<file path="config.mk">
export PLATFORM = asap7
export DESIGN_NAME = axilite2lb_flat
export DESIGN_NICKNAME = d
export VERILOG_FILES = /design/src/rtl/axilite_pkg.sv /design/src/rtl/axilite2lb_if.sv /design/src/rtl/lb_timer.sv /design/src/rtl/axilite2lb.sv /design/src/flat_wrapper.sv
export SDC_FILE = /design/constraint.sdc
export NUM_CORES = 1
export LEC_CHECK = 0
export BUFFER_PORTS_ARGS = -buffer_cell BUFx2_ASAP7_75t_R
export CORE_MARGIN = 2
export CORE_UTILIZATION = 40
export CORNER = BC
export CTS_CLUSTER_DIAMETER = 25
export DETAILED_ROUTE_END_ITERATION = 10
export GPL_ROUTABILITY_DRIVEN = 0
export PLACE_DENSITY = 0.7
export SETUP_SLACK_MARGIN = 30.0
export SYNTH_ARGS = -nofsm -noshare
export SYNTH_HDL_FRONTEND = slang
export SYNTH_SLANG_ARGS = --single-unit
</file>
<file path="constraint.sdc">
# times in ps, capacitances in fF
create_clock -name clk -period 225 [get_ports clk]
set_input_delay 45 -clock clk [delete_from_list [all_inputs] [get_ports clk]]
set_output_delay 45 -clock clk [all_outputs]
set_load 2 [all_outputs]
</file>
<file path="src/rtl/axilite_pkg.sv">
// axilite_pkg
// Shared definitions for the AXI-Lite to local-bus bridge:
//   RESP_OKAY / RESP_SLVERR : AXI-Lite response codes driven on BRESP/RRESP
//   wr_state_t / rd_state_t : state encodings of the write and read FSMs
package axilite_pkg;

  localparam logic [1:0] RESP_OKAY   = 2'b00;
  localparam logic [1:0] RESP_SLVERR = 2'b10;

  typedef enum logic [1:0] {W_IDLE, W_EXEC, W_RESP} wr_state_t;
  typedef enum logic [1:0] {R_IDLE, R_EXEC, R_RESP} rd_state_t;

endpackage

</file>
<file path="src/rtl/axilite2lb_if.sv">
// axilite2lb_if
// AXI-Lite channel bundle (AW, W, B, AR, R).
//   master modport : drives addresses, data, valids and bready/rready
//   slave modport  : drives the readys, responses and read data
// The *prot fields are carried for completeness; the bridge ignores them.
interface axilite2lb_if #(
  parameter int ADDR_W = 16,
  parameter int DATA_W = 32,
  parameter int STRB_W = DATA_W / 8
);

  logic [ADDR_W-1:0] awaddr;
  logic [2:0]        awprot;
  logic              awvalid;
  logic              awready;

  logic [DATA_W-1:0] wdata;
  logic [STRB_W-1:0] wstrb;
  logic              wvalid;
  logic              wready;

  logic [1:0]        bresp;
  logic              bvalid;
  logic              bready;

  logic [ADDR_W-1:0] araddr;
  logic [2:0]        arprot;
  logic              arvalid;
  logic              arready;

  logic [DATA_W-1:0] rdata;
  logic [1:0]        rresp;
  logic              rvalid;
  logic              rready;

  modport master (
    output awaddr, awprot, awvalid, input awready,
    output wdata, wstrb, wvalid, input wready,
    input bresp, bvalid, output bready,
    output araddr, arprot, arvalid, input arready,
    input rdata, rresp, rvalid, output rready
  );

  modport slave (
    input awaddr, awprot, awvalid, output awready,
    input wdata, wstrb, wvalid, output wready,
    output bresp, bvalid, input bready,
    input araddr, arprot, arvalid, output arready,
    output rdata, rresp, rvalid, input rready
  );

endinterface

</file>
<file path="src/rtl/lb_timer.sv">
// lb_timer
// Per-transaction local-bus timeout counter.
//   clk, rst_n : clock, asynchronous active-low reset
//   clr        : synchronous clear (held while the owning FSM is outside EXEC)
//   en         : count one EXEC cycle
//   expired    : high during the EXEC cycle whose count brings the counter to
//                all-ones, i.e. the (2**TMO_W-1)-th cycle spent waiting
module lb_timer #(
  parameter int TMO_W = 8
) (
  input  logic clk,
  input  logic rst_n,
  input  logic clr,
  input  logic en,
  output logic expired
);

  localparam logic [TMO_W-1:0] ALL_ONES = '1;
  localparam logic [TMO_W-1:0] ONE      = TMO_W'(1);
  localparam logic [TMO_W-1:0] LAST     = ALL_ONES - ONE;

  logic [TMO_W-1:0] cnt_q, cnt_d;

  always_comb begin
    cnt_d = cnt_q;
    if (clr) begin
      cnt_d = '0;
    end else if (en && (cnt_q != ALL_ONES)) begin
      cnt_d = cnt_q + ONE;
    end
  end

  always_ff @(posedge clk or negedge rst_n) begin
    if (!rst_n) begin
      cnt_q <= '0;
    end else begin
      cnt_q <= cnt_d;
    end
  end

  // cnt_q holds completed EXEC cycles; this cycle completes the last one.
  assign expired = en && !clr && (cnt_q == LAST);

endmodule

</file>
<file path="src/rtl/axilite2lb.sv">
// axilite2lb
// AXI-Lite slave to simple local-bus bridge with independent write and read
// paths, one outstanding transaction per path, and a per-transaction timeout
// that turns a silent local bus into an SLVERR response.
//   clk, rst_n        : clock, asynchronous active-low reset
//   axil (slave)      : AXI-Lite AW/W/B/AR/R channels
//   lb_waddr/wdata/wstrb, lb_wen, lb_wready : local-bus write request/accept
//   lb_raddr, lb_ren, lb_rdata, lb_rvalid   : local-bus read request/response
// Every output is driven straight from a register.
module axilite2lb #(
  parameter int ADDR_W = 16,
  parameter int DATA_W = 32,
  parameter int STRB_W = DATA_W / 8,
  parameter int TMO_W  = 8
) (
  input  logic              clk,
  input  logic              rst_n,
  axilite2lb_if.slave       axil,
  output logic [ADDR_W-1:0] lb_waddr,
  output logic [DATA_W-1:0] lb_wdata,
  output logic [STRB_W-1:0] lb_wstrb,
  output logic              lb_wen,
  input  logic              lb_wready,
  output logic [ADDR_W-1:0] lb_raddr,
  output logic              lb_ren,
  input  logic [DATA_W-1:0] lb_rdata,
  input  logic              lb_rvalid
);

  import axilite_pkg::*;

  // ---------------- write path ----------------
  wr_state_t         wr_state_q, wr_state_d;
  logic              awready_q, awready_d, wready_q, wready_d;
  logic              aw_got_q, aw_got_d, w_got_q, w_got_d;
  logic [ADDR_W-1:0] lb_waddr_q, lb_waddr_d;
  logic [DATA_W-1:0] lb_wdata_q, lb_wdata_d;
  logic [STRB_W-1:0] lb_wstrb_q, lb_wstrb_d;
  logic              lb_wen_q, lb_wen_d;
  logic              bvalid_q, bvalid_d;
  logic [1:0]        bresp_q, bresp_d;
  logic              aw_hs, w_hs, w_expired;

  lb_timer #(.TMO_W(TMO_W)) u_wr_timer (
    .clk     (clk),
    .rst_n   (rst_n),
    .clr     (wr_state_q != W_EXEC),
    .en      (wr_state_q == W_EXEC),
    .expired (w_expired)
  );

  always_comb begin
    wr_state_d = wr_state_q;
    awready_d  = awready_q;
    wready_d   = wready_q;
    aw_got_d   = aw_got_q;
    w_got_d    = w_got_q;
    lb_waddr_d = lb_waddr_q;
    lb_wdata_d = lb_wdata_q;
    lb_wstrb_d = lb_wstrb_q;
    lb_wen_d   = lb_wen_q;
    bvalid_d   = bvalid_q;
    bresp_d    = bresp_q;
    aw_hs      = awready_q && axil.awvalid;
    w_hs       = wready_q && axil.wvalid;
    unique case (wr_state_q)
      W_IDLE: begin
        // Each ready stays up until its own channel has been captured; AW and
        // W may land in any order, so the two captures are tracked separately.
        awready_d = !(aw_got_q || aw_hs);
        wready_d  = !(w_got_q || w_hs);
        if (aw_hs) begin
          lb_waddr_d = axil.awaddr;
          aw_got_d   = 1'b1;
        end
        if (w_hs) begin
          lb_wdata_d = axil.wdata;
          lb_wstrb_d = axil.wstrb;
          w_got_d    = 1'b1;
        end
        if ((aw_got_q || aw_hs) && (w_got_q || w_hs)) begin
          wr_state_d = W_EXEC;
          lb_wen_d   = 1'b1;
          aw_got_d   = 1'b0;
          w_got_d    = 1'b0;
        end
      end
      W_EXEC: begin
        // A real accept beats a simultaneous expiry.
        if (lb_wready || w_expired) begin
          wr_state_d = W_RESP;
          lb_wen_d   = 1'b0;
          bvalid_d   = 1'b1;
          bresp_d    = lb_wready ? RESP_OKAY : RESP_SLVERR;
        end
      end
      W_RESP: begin
        if (axil.bready) begin
          wr_state_d = W_IDLE;
          bvalid_d   = 1'b0;
          awready_d  = 1'b1;
          wready_d   = 1'b1;
        end
      end
      default: wr_state_d = W_IDLE;
    endcase
  end

  always_ff @(posedge clk or negedge rst_n) begin
    if (!rst_n) begin
      wr_state_q <= W_IDLE;
      awready_q  <= 1'b0;
      wready_q   <= 1'b0;
      aw_got_q   <= 1'b0;
      w_got_q    <= 1'b0;
      lb_waddr_q <= '0;
      lb_wdata_q <= '0;
      lb_wstrb_q <= '0;
      lb_wen_q   <= 1'b0;
      bvalid_q   <= 1'b0;
      bresp_q    <= RESP_OKAY;
    end else begin
      wr_state_q <= wr_state_d;
      awready_q  <= awready_d;
      wready_q   <= wready_d;
      aw_got_q   <= aw_got_d;
      w_got_q    <= w_got_d;
      lb_waddr_q <= lb_waddr_d;
      lb_wdata_q <= lb_wdata_d;
      lb_wstrb_q <= lb_wstrb_d;
      lb_wen_q   <= lb_wen_d;
      bvalid_q   <= bvalid_d;
      bresp_q    <= bresp_d;
    end
  end

  // ---------------- read path ----------------
  rd_state_t         rd_state_q, rd_state_d;
  logic              arready_q, arready_d;
  logic [ADDR_W-1:0] lb_raddr_q, lb_raddr_d;
  logic              lb_ren_q, lb_ren_d;
  logic              rvalid_q, rvalid_d;
  logic [DATA_W-1:0] rdata_q, rdata_d;
  logic [1:0]        rresp_q, rresp_d;
  logic              r_expired;

  lb_timer #(.TMO_W(TMO_W)) u_rd_timer (
    .clk     (clk),
    .rst_n   (rst_n),
    .clr     (rd_state_q != R_EXEC),
    .en      (rd_state_q == R_EXEC),
    .expired (r_expired)
  );

  always_comb begin
    rd_state_d = rd_state_q;
    arready_d  = arready_q;
    lb_raddr_d = lb_raddr_q;
    lb_ren_d   = lb_ren_q;
    rvalid_d   = rvalid_q;
    rdata_d    = rdata_q;
    rresp_d    = rresp_q;
    unique case (rd_state_q)
      R_IDLE: begin
        arready_d = 1'b1;
        if (arready_q && axil.arvalid) begin
          rd_state_d = R_EXEC;
          arready_d  = 1'b0;
          lb_raddr_d = axil.araddr;
          lb_ren_d   = 1'b1;
        end
      end
      R_EXEC: begin
        if (lb_rvalid || r_expired) begin
          rd_state_d = R_RESP;
          lb_ren_d   = 1'b0;
          rvalid_d   = 1'b1;
          rdata_d    = lb_rvalid ? lb_rdata : '0;
          rresp_d    = lb_rvalid ? RESP_OKAY : RESP_SLVERR;
        end
      end
      R_RESP: begin
        if (axil.rready) begin
          rd_state_d = R_IDLE;
          rvalid_d   = 1'b0;
          arready_d  = 1'b1;
        end
      end
      default: rd_state_d = R_IDLE;
    endcase
  end

  always_ff @(posedge clk or negedge rst_n) begin
    if (!rst_n) begin
      rd_state_q <= R_IDLE;
      arready_q  <= 1'b0;
      lb_raddr_q <= '0;
      lb_ren_q   <= 1'b0;
      rvalid_q   <= 1'b0;
      rdata_q    <= '0;
      rresp_q    <= RESP_OKAY;
    end else begin
      rd_state_q <= rd_state_d;
      arready_q  <= arready_d;
      lb_raddr_q <= lb_raddr_d;
      lb_ren_q   <= lb_ren_d;
      rvalid_q   <= rvalid_d;
      rdata_q    <= rdata_d;
      rresp_q    <= rresp_d;
    end
  end

  // ---------------- outputs ----------------
  assign axil.awready = awready_q;
  assign axil.wready  = wready_q;
  assign axil.bvalid  = bvalid_q;
  assign axil.bresp   = bresp_q;
  assign axil.arready = arready_q;
  assign axil.rvalid  = rvalid_q;
  assign axil.rdata   = rdata_q;
  assign axil.rresp   = rresp_q;
  assign lb_waddr     = lb_waddr_q;
  assign lb_wdata     = lb_wdata_q;
  assign lb_wstrb     = lb_wstrb_q;
  assign lb_wen       = lb_wen_q;
  assign lb_raddr     = lb_raddr_q;
  assign lb_ren       = lb_ren_q;

endmodule

</file>
<file path="src/flat_wrapper.sv">
// flat-port wrapper written by rule: the top's interface ports become plain ports
module axilite2lb_flat import axilite_pkg::*;
#(
  parameter int ADDR_W = 16,
  parameter int DATA_W = 32,
  parameter int STRB_W = DATA_W / 8,
  parameter int TMO_W  = 8
)
  (clk, rst_n, lb_waddr, lb_wdata, lb_wstrb, lb_wen, lb_wready, lb_raddr, lb_ren, lb_rdata, lb_rvalid, axil_awaddr, axil_awprot, axil_awvalid, axil_awready, axil_wdata, axil_wstrb, axil_wvalid, axil_wready, axil_bresp, axil_bvalid, axil_bready, axil_araddr, axil_arprot, axil_arvalid, axil_arready, axil_rdata, axil_rresp, axil_rvalid, axil_rready);
  axilite2lb_if #(.ADDR_W(ADDR_W), .DATA_W(DATA_W), .STRB_W(STRB_W)) axil_i ();
  input  logic clk;
  input  logic rst_n;
  output logic [ADDR_W-1:0] lb_waddr;
  output logic [DATA_W-1:0] lb_wdata;
  output logic [STRB_W-1:0] lb_wstrb;
  output logic lb_wen;
  input  logic lb_wready;
  output logic [ADDR_W-1:0] lb_raddr;
  output logic lb_ren;
  input  logic [DATA_W-1:0] lb_rdata;
  input  logic lb_rvalid;
  input wire logic [$bits(axil_i.awaddr)-1:0] axil_awaddr;
  input wire logic [$bits(axil_i.awprot)-1:0] axil_awprot;
  input wire logic [$bits(axil_i.awvalid)-1:0] axil_awvalid;
  output wire logic [$bits(axil_i.awready)-1:0] axil_awready;
  input wire logic [$bits(axil_i.wdata)-1:0] axil_wdata;
  input wire logic [$bits(axil_i.wstrb)-1:0] axil_wstrb;
  input wire logic [$bits(axil_i.wvalid)-1:0] axil_wvalid;
  output wire logic [$bits(axil_i.wready)-1:0] axil_wready;
  output wire logic [$bits(axil_i.bresp)-1:0] axil_bresp;
  output wire logic [$bits(axil_i.bvalid)-1:0] axil_bvalid;
  input wire logic [$bits(axil_i.bready)-1:0] axil_bready;
  input wire logic [$bits(axil_i.araddr)-1:0] axil_araddr;
  input wire logic [$bits(axil_i.arprot)-1:0] axil_arprot;
  input wire logic [$bits(axil_i.arvalid)-1:0] axil_arvalid;
  output wire logic [$bits(axil_i.arready)-1:0] axil_arready;
  output wire logic [$bits(axil_i.rdata)-1:0] axil_rdata;
  output wire logic [$bits(axil_i.rresp)-1:0] axil_rresp;
  output wire logic [$bits(axil_i.rvalid)-1:0] axil_rvalid;
  input wire logic [$bits(axil_i.rready)-1:0] axil_rready;
  assign axil_i.awaddr = axil_awaddr;
  assign axil_i.awprot = axil_awprot;
  assign axil_i.awvalid = axil_awvalid;
  assign axil_awready = axil_i.awready;
  assign axil_i.wdata = axil_wdata;
  assign axil_i.wstrb = axil_wstrb;
  assign axil_i.wvalid = axil_wvalid;
  assign axil_wready = axil_i.wready;
  assign axil_bresp = axil_i.bresp;
  assign axil_bvalid = axil_i.bvalid;
  assign axil_i.bready = axil_bready;
  assign axil_i.araddr = axil_araddr;
  assign axil_i.arprot = axil_arprot;
  assign axil_i.arvalid = axil_arvalid;
  assign axil_arready = axil_i.arready;
  assign axil_rdata = axil_i.rdata;
  assign axil_rresp = axil_i.rresp;
  assign axil_rvalid = axil_i.rvalid;
  assign axil_i.rready = axil_rready;
  axilite2lb #(.ADDR_W(ADDR_W), .DATA_W(DATA_W), .STRB_W(STRB_W), .TMO_W(TMO_W)) u_core (.clk(clk), .rst_n(rst_n), .axil(axil_i), .lb_waddr(lb_waddr), .lb_wdata(lb_wdata), .lb_wstrb(lb_wstrb), .lb_wen(lb_wen), .lb_wready(lb_wready), .lb_raddr(lb_raddr), .lb_ren(lb_ren), .lb_rdata(lb_rdata), .lb_rvalid(lb_rvalid));
endmodule
</file>
Word-level counts from Yosys, hierarchy flattened --
Cells that the tools add are included.
Operators by class: add/sub/neg operators 2, muxes and demuxes 37, reduce and logical (&&, ||, !) cells 45, eq/ne operators 16
Operators by type and width (number):
- 32-bit 2-to-1 mux | 1
- 8-bit 2-to-1 mux | 4
- 2-bit nonzero test | 10
- 2-bit AND reduction | 9
- 3-bit AND reduction | 6
- 8-bit by 1-bit adder with 8-bit output (second input constant) | 2
- 8-bit == test (second input constant) | 2
- 2-bit 2-to-1 mux | 8
- 8-bit != test (second input constant) | 2
- 1-bit 2-to-1 mux | 15
- 1-bit case mux with 2 select lines | 7
- 2-bit by 1-bit != test with 1-bit output (second input constant) | 6
- 2-bit case mux with 3 select lines | 2
- 1-bit logical AND | 10
- 2-bit by 1-bit == test with 1-bit output (second input constant) | 2
- 2-bit == test (second input constant) | 2
- 1-bit zero test | 4
- 2-bit zero test | 2
- 1-bit logical OR | 4
- 2-bit != test (second input constant) | 2
Word-level totals: register bits after elaboration 133, output and inout bits 111, input bits 115, logic and storage cells 120

Depth between registers and ports, before layout --
Gate-level depths: netlist of the first run.
depth in word-level cells 7, mapped depth 6, gate-level depth less buffers 4

By module --
A second synthesis of the first run with hierarchy kept.
Unflattened totals: cells, all modules 584, area, all modules 88.530 µm²
Modules (own cells, without submodules):
- axilite2lb | cells each 491, area each 75.000 µm², sequential area each 43.594 µm², times used 1
- lb_timer (u_core.u_wr_timer) | cells each 46, area each 6.882 µm², sequential area each 3.033 µm², times used 1
- lb_timer (u_core.u_rd_timer) | cells each 47, area each 6.648 µm², sequential area each 3.033 µm², times used 1

Worst setup path before layout of the first run --
Ideal clock, no wire load.
path kind flip-flop to flip-flop, start register u_core.u_rd_timer.cnt_q[4], end register u_core.rdata_q[27], in the netlist u_core.axil.rdata[27], data arrival time 175.1 ps, clock period less this slack 180.8 ps, setup time 5.7 ps, cell stages (with the launch flop) 6, data required time 219.3 ps, slack 44.2 ps, path buffers 1, cells stage by stage DFFASRHQNx1 -> OR4x1 -> OR3x1 -> OA21x2 -> BUFx6f -> AO32x1
Between the ends: word-level cells in the longest chain between the ends 4
Ends and longest elaborated chain:
- start, declared | line lb_timer.sv:22 | logic [TMO_W-1:0] cnt_q, cnt_d;
- start signal, assigned | line lb_timer.sv:37 | cnt_q <= cnt_d;
- 8-bit == test | line lb_timer.sv:42 | assign expired = en && !clr && (cnt_q == LAST);
- 1-bit logical AND | line lb_timer.sv:42
- 1-bit logical OR | line axilite2lb.sv:174 | if (lb_rvalid || r_expired) begin
- 2-bit AND reduction (no source line)
- end signal, assigned | line axilite2lb.sv:208 | rdata_q <= rdata_d;
- end, declared | line axilite2lb.sv:143 | logic [DATA_W-1:0] rdata_q, rdata_d;
Every way passes these cells. A chain may end at the register's enable or synchronous reset.

Final worst setup path of the first run --
start register u_core.u_rd_timer.cnt_q[5], end register u_core.rdata_q[19], in the netlist u_core.axil.rdata[19]
Same word-level chain as after synthesis.

==> impl_metrics.toml, run 1 <==
[run_status]
outcome = "completed"

[synth]
syn_area_um2 = 81.9
yosysMostFrequentCell = "DFFASRHQNx1"
synthTopCellsByCount = "131 x DFFASRHQNx1, 128 x INVx1, 82 x AO21x1"
ys_seq_area_share_pct = 60.7
ys_async_sr_fraction_pct = 100
synth_area_leaders = "DFFASRHQNx1 61%, AO21x1 8.8%, INVx1 6.8%"
yosysUniqueCellTypes = 25
netlist.area_leader.share_pct = 60.7
synth_ff_type = "DFFASRHQNx1"
yosys_warnings = 1
yosys.area.top_type = "DFFASRHQNx1"
ys_seq_elements = 131
avgSynthCellArea_um2 = 0.151
syn-instance-count = 543

[global_route]
grt_start_max_net_pins = 42
grt_first_pass_wirelength_mm = 3.18
track_usage_pct = 7.34
first_global_vias = 5971
gr-total-overflow = 0

[floorplan]
die_h_um = 18.3
die_w_um = 18.3
start_util_pct = 41.1
die_area_um2 = 335
core.rowCount = 52
ios = 226
coreArea_um2 = 199

[sta]
worst_slew_pin_slew_ps = 92.7
hold_violations = 0
rsz0062_at_grt = "false"
min_period_ps = 189
setup_slack_ps = 35.8
relSlewSlack_pct = 71.0
fin_setup_tns_ps = 0
fin_hold_ws_ps = 3.53
skew_ps = 3.60
slew_viol_final = 0
fmax_ghz = 5.28
fin_crit_sh_pct = 84.1
finalSetupViolCount = 0

[min_path]
min-delay-start = "axil_rready"
hp-class = "in -> reg"
hold_end = "u_core.axil.arready"
hold_path_depth = 3

[critical_path]
crit_required_ps = 279
crit_path_start_kind = "register"
r2r_start = "u_core.u_rd_timer.cnt_q[5]"
cp.arrival_ps = 243
path_max_fanout = 20
reg2regPathDepth = 5
r2r_slack_ps = 36
endpoint_kind = "register"
regToRegEndpoint = "u_core.axil.rdata[19]"
critical_path_class = "reg -> reg"

[routing]
num_vias = 6417
viasPerCell = 5.97
first_iter_violations = 138
wl_per_cell_um = 1.90
wl_mm = 2.04
ant_nets = 0
drt-pass1-iter-count = 4
drc = 0

[cts]
clk_latency_ps = 61
clock-sinks = 131
cts_resized = 0
cts_buffers = 17
clkSlewWorstSetupHoldPaths_ps = 11
cts_tree = "done"
cts_buffer_depth = 2
root_buffer = "BUFx4"
cts_max_level = 4

[final_layout]
final_nets = 1073
syn2layout_area_growth_pct = 41.3
antennaDiodeCount = 0
drive_gt1_share_pct = 40.2

[power]
vdd_drop_max_mv = 8.93
p_per_area_nw_per_um2 = 36800
p_leak_nw = 52.3

[placement]
numPortBuffers = 217
place_ws_ps = 35.9
dp_hpwl_mm = 1.58

[job]
drv_cap = 0
-- worst max-delay path, stage by stage, from the launching register on --
cell and delay, ps:
DFFASRHQNx1 46, OR4x1 32, OR3x1 27, OA21x2 27, BUFx6f 20, AO32x1 26
-- report_power, final --
group	internal, W	switching, W	total, W	leakage (nW)
clock network	0.000581	0.000376	0.000957	4.88
logic	0.000840	0.000935	0.00177	32.7
registers	0.00136	0.000170	0.00153	14.7
-- metrics by stage --
step                total power (W)  utilization (%)  instances  instance area (µm²)
global placement            0.00330             53.2        986                  106
floorplan                   0.00273                -        674                 87.6
detailed placement          0.00332             53.2        986                  106
CTS                         0.00429             57.7       1068                  115
finish                      0.00426             58.0       1075                  116
global route                0.00442             58.0       1075                  116
-- cell families after synthesis --
| logic type | count (synthesis) | synth area share [%] |
|---|---|---|
| and+or+nand+nor | 115 | 12.5 |
| DFF | 131 | 60.7 |
| AOI/OAI and AO/OA | 136 | 16.5 |
| other | 2 | 0.107 |
| xor gates and xnor gates | 3 | 0.588 |
| buffers and inverters | 156 | 9.63 |
-- per-layer routing --
layer	global-route usage [%]	routed length [µm]	up-vias
M4	5.37	282	141
M1	-	-	2431
M5	4.00	178	0
M3	13.1	914	435
M7	0	0	-
M2	14.1	668	3410
M6	0	0	0
-- layout make-up --
cell class / count / area (µm²)
clock inverter: 9 / 0.802
multi-input combinational: 254 / 24.2
fill: 1072 / 83.7
timing repair buffer: 292 / 21.9
tap: 104 / 3.03
tie: 133 / 5.82
sequential: 131 / 49.7
inverter: 129 / 5.66
clock buffer: 23 / 4.53
-- flip-flops by register name, indices dropped and copies added (netlist names), 2 cells and up --
register                 cells
u_core.axil.rdata           32
u_core.lb_wdata             32
u_core.lb_raddr             16
u_core.lb_waddr             16
u_core.u_rd_timer.cnt_q      8
u_core.u_wr_timer.cnt_q      8
u_core.lb_wstrb              4
u_core.rd_state_q            2
u_core.wr_state_q            2
-- what timing repair did --
item	CTS	global route
hold buffers	50	3
hold endpoints to repair	76	6
setup buffers	0	4
endpoints found under the setup margin	0	29
-- cells in the final DEF (no fill, tap or decap) --
| master | Yosys | final |
|---|---|---|
| BUFx2 | 21 | 269 |
| DFFASRHQNx1 | 131 | 131 |
| TIEHIx1 | 1 | 131 |
| INVx1 | 128 | 128 |
| AO21x1 | 82 | 82 |
| AND2x2 | 54 | 54 |
| AO32x1 | 34 | 34 |
| NOR2x1 | 19 | 19 |
| BUFx3 | 3 | 18 |
| BUFx10 | 0 | 16 |
| AND3x1 | 11 | 11 |
| OR3x1 | 8 | 8 |
| OAI21x1 | 8 | 8 |
| NAND2x1 | 7 | 7 |
| OR4x1 | 7 | 7 |
| AOI21x1 | 6 | 6 |
| INVx4 | 0 | 6 |
| BUFx6f | 3 | 5 |
| AND4x1 | 4 | 4 |
| OR2x2 | 4 | 4 |
| BUFx8 | 0 | 4 |
| XOR2x2 | 3 | 3 |
| OA21x2 | 2 | 2 |
| AOI22x1 | 2 | 2 |
| OA211x2 | 2 | 2 |
| TIELOx1 | 1 | 2 |
| INVx5 | 0 | 2 |
| BUFx12 | 0 | 2 |
| INVx2 | 1 | 1 |
| OR5x1 | 1 | 1 |
| BUFx4 | 0 | 1 |
| INVx3 | 0 | 1 |
-- worst max path at each step --
stage	start	endpoint	slack (ps)	depth (start not counted)
final	u_core.u_rd_timer.cnt_q[5]	u_core.axil.rdata[19]	36	5
after global routing	u_core.u_rd_timer.cnt_q[7]	u_core.axil.rdata[19]	30	5
after CTS	u_core.u_rd_timer.cnt_q[5]	u_core.axil.rdata[19]	33	5
after detailed placement	u_core.u_rd_timer.cnt_q[5]	u_core.axil.rdata[14]	36	5
after global placement	u_core.u_rd_timer.cnt_q[5]	u_core.axil.rdata[14]	36	5
after floorplan	u_core.u_rd_timer.cnt_q[4]	u_core.axil.rdata[27]	44	5
Power figures use the tool's default switching activity.
==> run 2: changes to the inputs <==
--- a/config.mk
+++ b/config.mk
@@ -5,6 +5,7 @@
 export SDC_FILE = /design/constraint.sdc
 export NUM_CORES = 1
 export LEC_CHECK = 0
+export ABC_AREA = 1
 export BUFFER_PORTS_ARGS = -buffer_cell BUFx2_ASAP7_75t_R
 export CORE_MARGIN = 2
 export CORE_UTILIZATION = 40
@@ -12,7 +13,7 @@
 export CTS_CLUSTER_DIAMETER = 25
 export DETAILED_ROUTE_END_ITERATION = 10
 export GPL_ROUTABILITY_DRIVEN = 0
-export PLACE_DENSITY = 0.7
+export PLACE_DENSITY = 0.72
 export SETUP_SLACK_MARGIN = 30.0
 export SYNTH_ARGS = -nofsm -noshare
 export SYNTH_HDL_FRONTEND = slang
==> constraint.sdc (replaced) <==
# times in ps, capacitances in fF
create_clock -name clk -period 160 [get_ports clk]
set_input_delay 32 -clock clk [delete_from_list [all_inputs] [get_ports clk]]
set_output_delay 32 -clock clk [all_outputs]
set_load 2 [all_outputs]
==> impl_metrics.toml, run 2 <==
[power]
p_sw_w = 0.00284
p_per_area_nw_per_um2 = 52300
swShare_pct = 35.4
power_frac_clock_pct = 16.6
intPower_w = 0.00519
power_w = 0.00802
p_leak_nw = 86.8
vdd_drop_max_mv = 15.1
seqPwrFrac_pct = 27.4
p_comb_share_pct = 56.0

[global_route]
gr-total-overflow = 0
grt_start_max_net_pins = 27
track_usage_pct = 9.35
first_global_vias = 7868
grt_first_pass_wirelength_mm = 4.19

[cts]
clock-sinks = 131
cts_buffer_depth = 2
cts_tree = "done"
clk_latency_ps = 61
cts_max_level = 4
cts_buffers = 17
root_buffer = "BUFx4"
clkSlewWorstSetupHoldPaths_ps = 11

[synth]
netlist.area_leader.share_pct = 56.8
ys_seq_elements = 131
yosys_warnings = 1
synth_area_leaders = "DFFASRHQNx1 57%, AO21x1 6.7%, INVx1 6.4%"
synth_xor_xnor_area_share_pct = 1.10
synth_comb_area_leader = "compound AO/OA/AOI/OAI gates"
yosysUniqueCellTypes = 30
ys_async_sr_fraction_pct = 100
syn_area_um2 = 87.5
yosysMostFrequentCell = "DFFASRHQNx1"
synthTopCellsByCount = "131 x DFFASRHQNx1, 128 x INVx1, 67 x AO21x1"
synthAdderAreaFrac_pct = 0
avgSynthCellArea_um2 = 0.148
yosys.area_share.simple_pct = 15.6
synth_compound_area_share_pct = 16.6
yosys.area.top_type = "DFFASRHQNx1"
synth_ff_type = "DFFASRHQNx1"
ys_seq_area_share_pct = 56.8
syn-instance-count = 591

[final_layout]
final_nets = 1421
antennaDiodeCount = 0
drive_gt1_share_pct = 54.1
final_common_cell = "BUFx2"
nFillCells = 848
syn2layout_area_growth_pct = 75.3
layout_common_cells = "280 x BUFx2, 263 x BUFx3, 131 x DFFASRHQNx1, 131 x TIEHIx1, 124 x INVx1"
instances_no_fill = 1427

[sta]
worst_slew_pin_slew_ps = 60.5
rsz0062_at_grt = "true"
slew_viol_final = 0
hold_violations = 0
relSlewSlack_pct = 81.1
fmax_ghz = 5.74
setup_slack_ps = -14.1
fin_hold_ws_ps = 3.18
finalSetupViolCount = 103
fin_crit_sh_pct = 109
skew_ps = 3.83
min_period_ps = 174

[critical_path]
crit_required_ps = 205
regToRegEndpoint = "u_core.axil.rdata[0]"
cp.arrival_ps = 219
path_max_fanout = 19
reg2regPathDepth = 6
endpoint_kind = "register"
crit_path_start_kind = "register"
r2r_start = "u_core.rd_state_q[1]"
critical_path_class = "reg -> reg"
r2r_slack_ps = -14

[run_status]
outcome = "finished, violations left"
violations = "negative setup slack"

[min_path]
hold_path_depth = 4
hold_end = "u_core.rd_state_q[1]"
hp-class = "in -> reg"
min-delay-start = "axil_rready"

[routing]
wl_m2_um = 887
viasPerCell = 5.77
ant_nets = 0
num_vias = 8230
top_layer_used = "M5"
m3WireLength_mm = 1.44
wl_mm = 2.82
drt-pass1-iter-count = 4
wl_m4_um = 353
wl_per_cell_um = 1.97
first_iter_violations = 124
drc = 0

[placement]
dp_hpwl_mm = 1.67
dp_cells = 1063
numPortBuffers = 217
place_ws_ps = -8.88

[job]
drv_cap = 0

[floorplan]
start_util_pct = 40.9
die_area_um2 = 353
coreArea_um2 = 214
ios = 226
die_h_um = 18.8
die_w_um = 18.8
core.rowCount = 54
run 2: cell count changes after synthesis, sizes merged, moves of 15 or more:
cell,before,now
AND2,54,5
AND3,11,44
AO21,82,67
AO32,34,0
NAND2,7,61
OA21,2,20
OAI21,8,46
run 2: worst max path at each step:
stage	startpoint	endpoint	cells after the start
2_1_floorplan	u_core.rd_state_q[1]	u_core.axil.rdata[10]	6
5_1_grt	u_core.rd_state_q[1]	u_core.axil.rdata[26]	6
4_1_cts	u_core.axil.awready	axil_awready	3
3_5_place_dp	u_core.rd_state_q[1]	u_core.lb_raddr[3]	5
3_3_place_gp	u_core.rd_state_q[1]	u_core.lb_raddr[15]	5
6_report	u_core.rd_state_q[1]	u_core.axil.rdata[0]	6
run 2: logic make-up (layout without fill, tap and decap cells):
kind of cell	Yosys count	after routing
DFF	131	131
and+or+nand+nor	149	149
xor gates and xnor gates	6	6
AOI/OAI and AO/OA	143	143
other	2	133
buffers and inverters	160	757
run 2: cell type report:
type                       count  area, µm²  area share [%]
sequential                   131       49.7            32.4
tap                          108       3.15            2.05
inverter                     133       6.11            3.98
clock inverter                12       1.37           0.894
multi-input combinational    298       31.8            20.7
timing repair buffer         592       51.5            33.6
tie                          133       5.82            3.79
clock buffer                  20       4.01            2.61
run 2: power groups by stage:
stage	combinational (W)	clock [W]	sequential (W)
2_1_floorplan	0.00196	0	0.00230
3_3_place_gp	0.00279	0	0.00231
3_5_place_dp	0.00281	0	0.00232
4_1_cts	0.00415	0.00134	0.00219
5_1_grt	0.00466	0.00138	0.00223
6_report	0.00449	0.00133	0.00220
run 2: worst max-delay path: stages, from the launching register on:
cell and delay (ps):
DFFASRHQNx1 52, BUFx3 20, AND3x4 21, NAND2x2 9, OAI21x1 11, BUFx6f 22, OAI21x1 16
run 2: layer usage:
metal	GRT usage (%)	up-vias
M1	-	3119
M2	19.0	4316
M3	19.9	664
M4	3.79	131
M5	2.98	0
M6	0	0
M7	0	-
run 2: what timing repair did:
action / CTS / global route
setup endpoints to repair: 237 / 240
hold buffers: 171 / 1
hold endpoints to repair: 126 / 3
gates resized for setup: 179 / 14
setup buffers: 108 / 36
cloned: 13 / 3
pin swaps: 17 / 17
run 2: per-stage QoR:
stage,TNS (ps),utilization (%),cell area (µm²)
6_report,-597,71.6,153
5_1_grt,-1347,71.6,153
4_1_cts,-393,69.6,149
3_5_place_dp,-87.3,54.2,116
3_3_place_gp,-73.7,54.2,116
2_1_floorplan,-398,-,96.0
==> run 3: changes to the inputs <==
--- a/config.mk
+++ b/config.mk
@@ -7,12 +7,14 @@
 export LEC_CHECK = 0
 export ABC_AREA = 1
 export BUFFER_PORTS_ARGS = -buffer_cell BUFx2_ASAP7_75t_R
+export CORE_ASPECT_RATIO = 0.6
 export CORE_MARGIN = 2
 export CORE_UTILIZATION = 40
 export CORNER = BC
 export CTS_CLUSTER_DIAMETER = 25
 export DETAILED_ROUTE_END_ITERATION = 10
 export GPL_ROUTABILITY_DRIVEN = 0
+export GPL_TIMING_DRIVEN = 0
 export PLACE_DENSITY = 0.72
 export SETUP_SLACK_MARGIN = 30.0
 export SYNTH_ARGS = -nofsm -noshare
==> impl_metrics.toml, run 3 (synthesized netlist as in run 2, its figures left out) <==
[sta]
fin_crit_sh_pct = 109
relSlewSlack_pct = 63.0
setup_slack_ps = -14.7
min_period_ps = 175
fin_setup_tns_ps = -735
worst_slew_pin_slew_ps = 118
slew_viol_final = 0
fin_hold_ws_ps = 3.27
rsz0062_at_grt = "true"
skew_ps = 5.05
finalSetupViolCount = 118
fmax_ghz = 5.72
hold_violations = 0

[routing]
drc = 0
wl_mm = 2.74
ant_nets = 0
viasPerCell = 5.96
wl_per_cell_um = 1.97
drt-pass1-iter-count = 4
first_iter_violations = 203
num_vias = 8290

[cts]
cts_buffer_depth = 2
clock-sinks = 131
cts_tree = "done"
root_buffer = "BUFx4"
clkSlewWorstSetupHoldPaths_ps = 11
cts_buffers = 17
cts_max_level = 4
clk_latency_ps = 63

[min_path]
hold_path_depth = 4
hp-class = "in -> reg"
min-delay-start = "lb_rvalid"
hold_end = "u_core.axil.rresp[1]"

[floorplan]
die_h_um = 15.5
die_w_um = 23.1
coreArea_um2 = 210
die_area_um2 = 357
core.rowCount = 41
start_util_pct = 41.6
ios = 226

[power]
vdd_drop_max_mv = 20.8
p_per_area_nw_per_um2 = 53300
p_leak_nw = 88.9
power_w = 0.00819

[critical_path]
reg2regPathDepth = 6
endpoint_kind = "register"
crit_required_ps = 205
r2r_start = "u_core.rd_state_q[1]"
r2r_slack_ps = -15
regToRegEndpoint = "u_core.axil.rdata[19]"
cp.arrival_ps = 220
crit_path_start_kind = "register"
path_max_fanout = 7
critical_path_class = "reg -> reg"

[global_route]
grt_start_max_net_pins = 60
first_global_vias = 7767
grt_first_pass_wirelength_mm = 4.09
gr-total-overflow = 0
track_usage_pct = 8.85

[final_layout]
final_nets = 1413
antennaDiodeCount = 0
syn2layout_area_growth_pct = 75.6
drive_gt1_share_pct = 54.0
final_common_cell = "BUFx2"
nFillCells = 946
utilization_pct = 73.0
instances_no_fill = 1392
layout_common_cells = "284 x BUFx2, 245 x BUFx3, 131 x DFFASRHQNx1, 131 x TIEHIx1, 123 x INVx1"

[run_status]
violations = "negative setup slack"
outcome = "finished, violations left"

[job]
drv_cap = 0

[placement]
dp_hpwl_mm = 1.71
numPortBuffers = 217
dp_cells = 1023
## run 3: cell types whose count changed in the layout (fill, tap and decap cells not counted), sizes merged
| cell | change |
|---|---|
| CKINVDC | -1 |
| BUF | -1 |
| INV | -7 |
## run 3: repair_timing
| item | CTS | global route |
|---|---|---|
| pin swaps | 26 | 14 |
| setup endpoints to repair | 240 | 240 |
| resized for setup | 181 | 20 |
| gates cloned | 11 | 1 |
| hold buffers | 173 | 0 |
| hold endpoints to repair | 131 | 0 |
| setup buffers | 109 | 44 |
## run 3: layer usage
layer	wire (µm)	GRT usage (%)	part of all wire, %
M3	1310	17.3	48
M2	945	19.5	35
M4	333	3.60	12
M5	147	2.95	5.4
M6	0	0	0
M7	0	0	0
## run 3: critical path: stages (launching register included)
cell and delay [ps]:
DFFASRHQNx1 55, AND3x4 32, NAND2x2 10, OAI21x1 11, BUFx6f 19, BUFx6f 18, OAI21x1 9
## run 3: worst max path at each step
stage,cells past startpoint,start,endpoint,slack (ps)
final,6,u_core.rd_state_q[1],u_core.axil.rdata[19],-15
after global routing,7,u_core.rd_state_q[1],u_core.axil.rdata[2],-19
after CTS,2,u_core.lb_waddr[13],lb_waddr[13],-12
after detailed placement,6,u_core.rd_state_q[1],u_core.axil.rdata[6],-25
after global placement,1,rst_n,u_core.axil.rdata[10],-45
after floorplan,6,u_core.rd_state_q[1],u_core.axil.rdata[10],-10
## run 3: cell type report
| type | instances | area, µm² | share of cell area, % |
|---|---|---|---|
| buffer | 27 | 4.23 | 2.75 |
| clock buffer | 27 | 5.32 | 3.46 |
| clock inverter | 4 | 0.350 | 0.228 |
| inverter | 133 | 6.12 | 3.99 |
| multi-input combinational | 298 | 31.8 | 20.7 |
| sequential | 131 | 49.7 | 32.3 |
| tap | 82 | 2.39 | 1.56 |
| tie | 133 | 5.82 | 3.79 |
| timing repair buffer | 557 | 47.9 | 31.2 |
## run 3: power by group
part	internal [W]	total, W	switching (W)
Sequential	0.00192	0.00221	0.000290
Combinational	0.00256	0.00453	0.00197
Clock	0.000940	0.00144	0.000501
Total	0.00543	0.00819	0.00276
## run 3: metrics by stage
| stage | setup WS (ps) | area [µm²] |
|---|---|---|
| after floorplan | -9.59 | 96.0 |
| after global placement | -45.3 | 114 |
| after detailed placement | -25.5 | 115 |
| after CTS | -11.6 | 149 |
| after global routing | -18.6 | 154 |
| final | -14.7 | 154 |
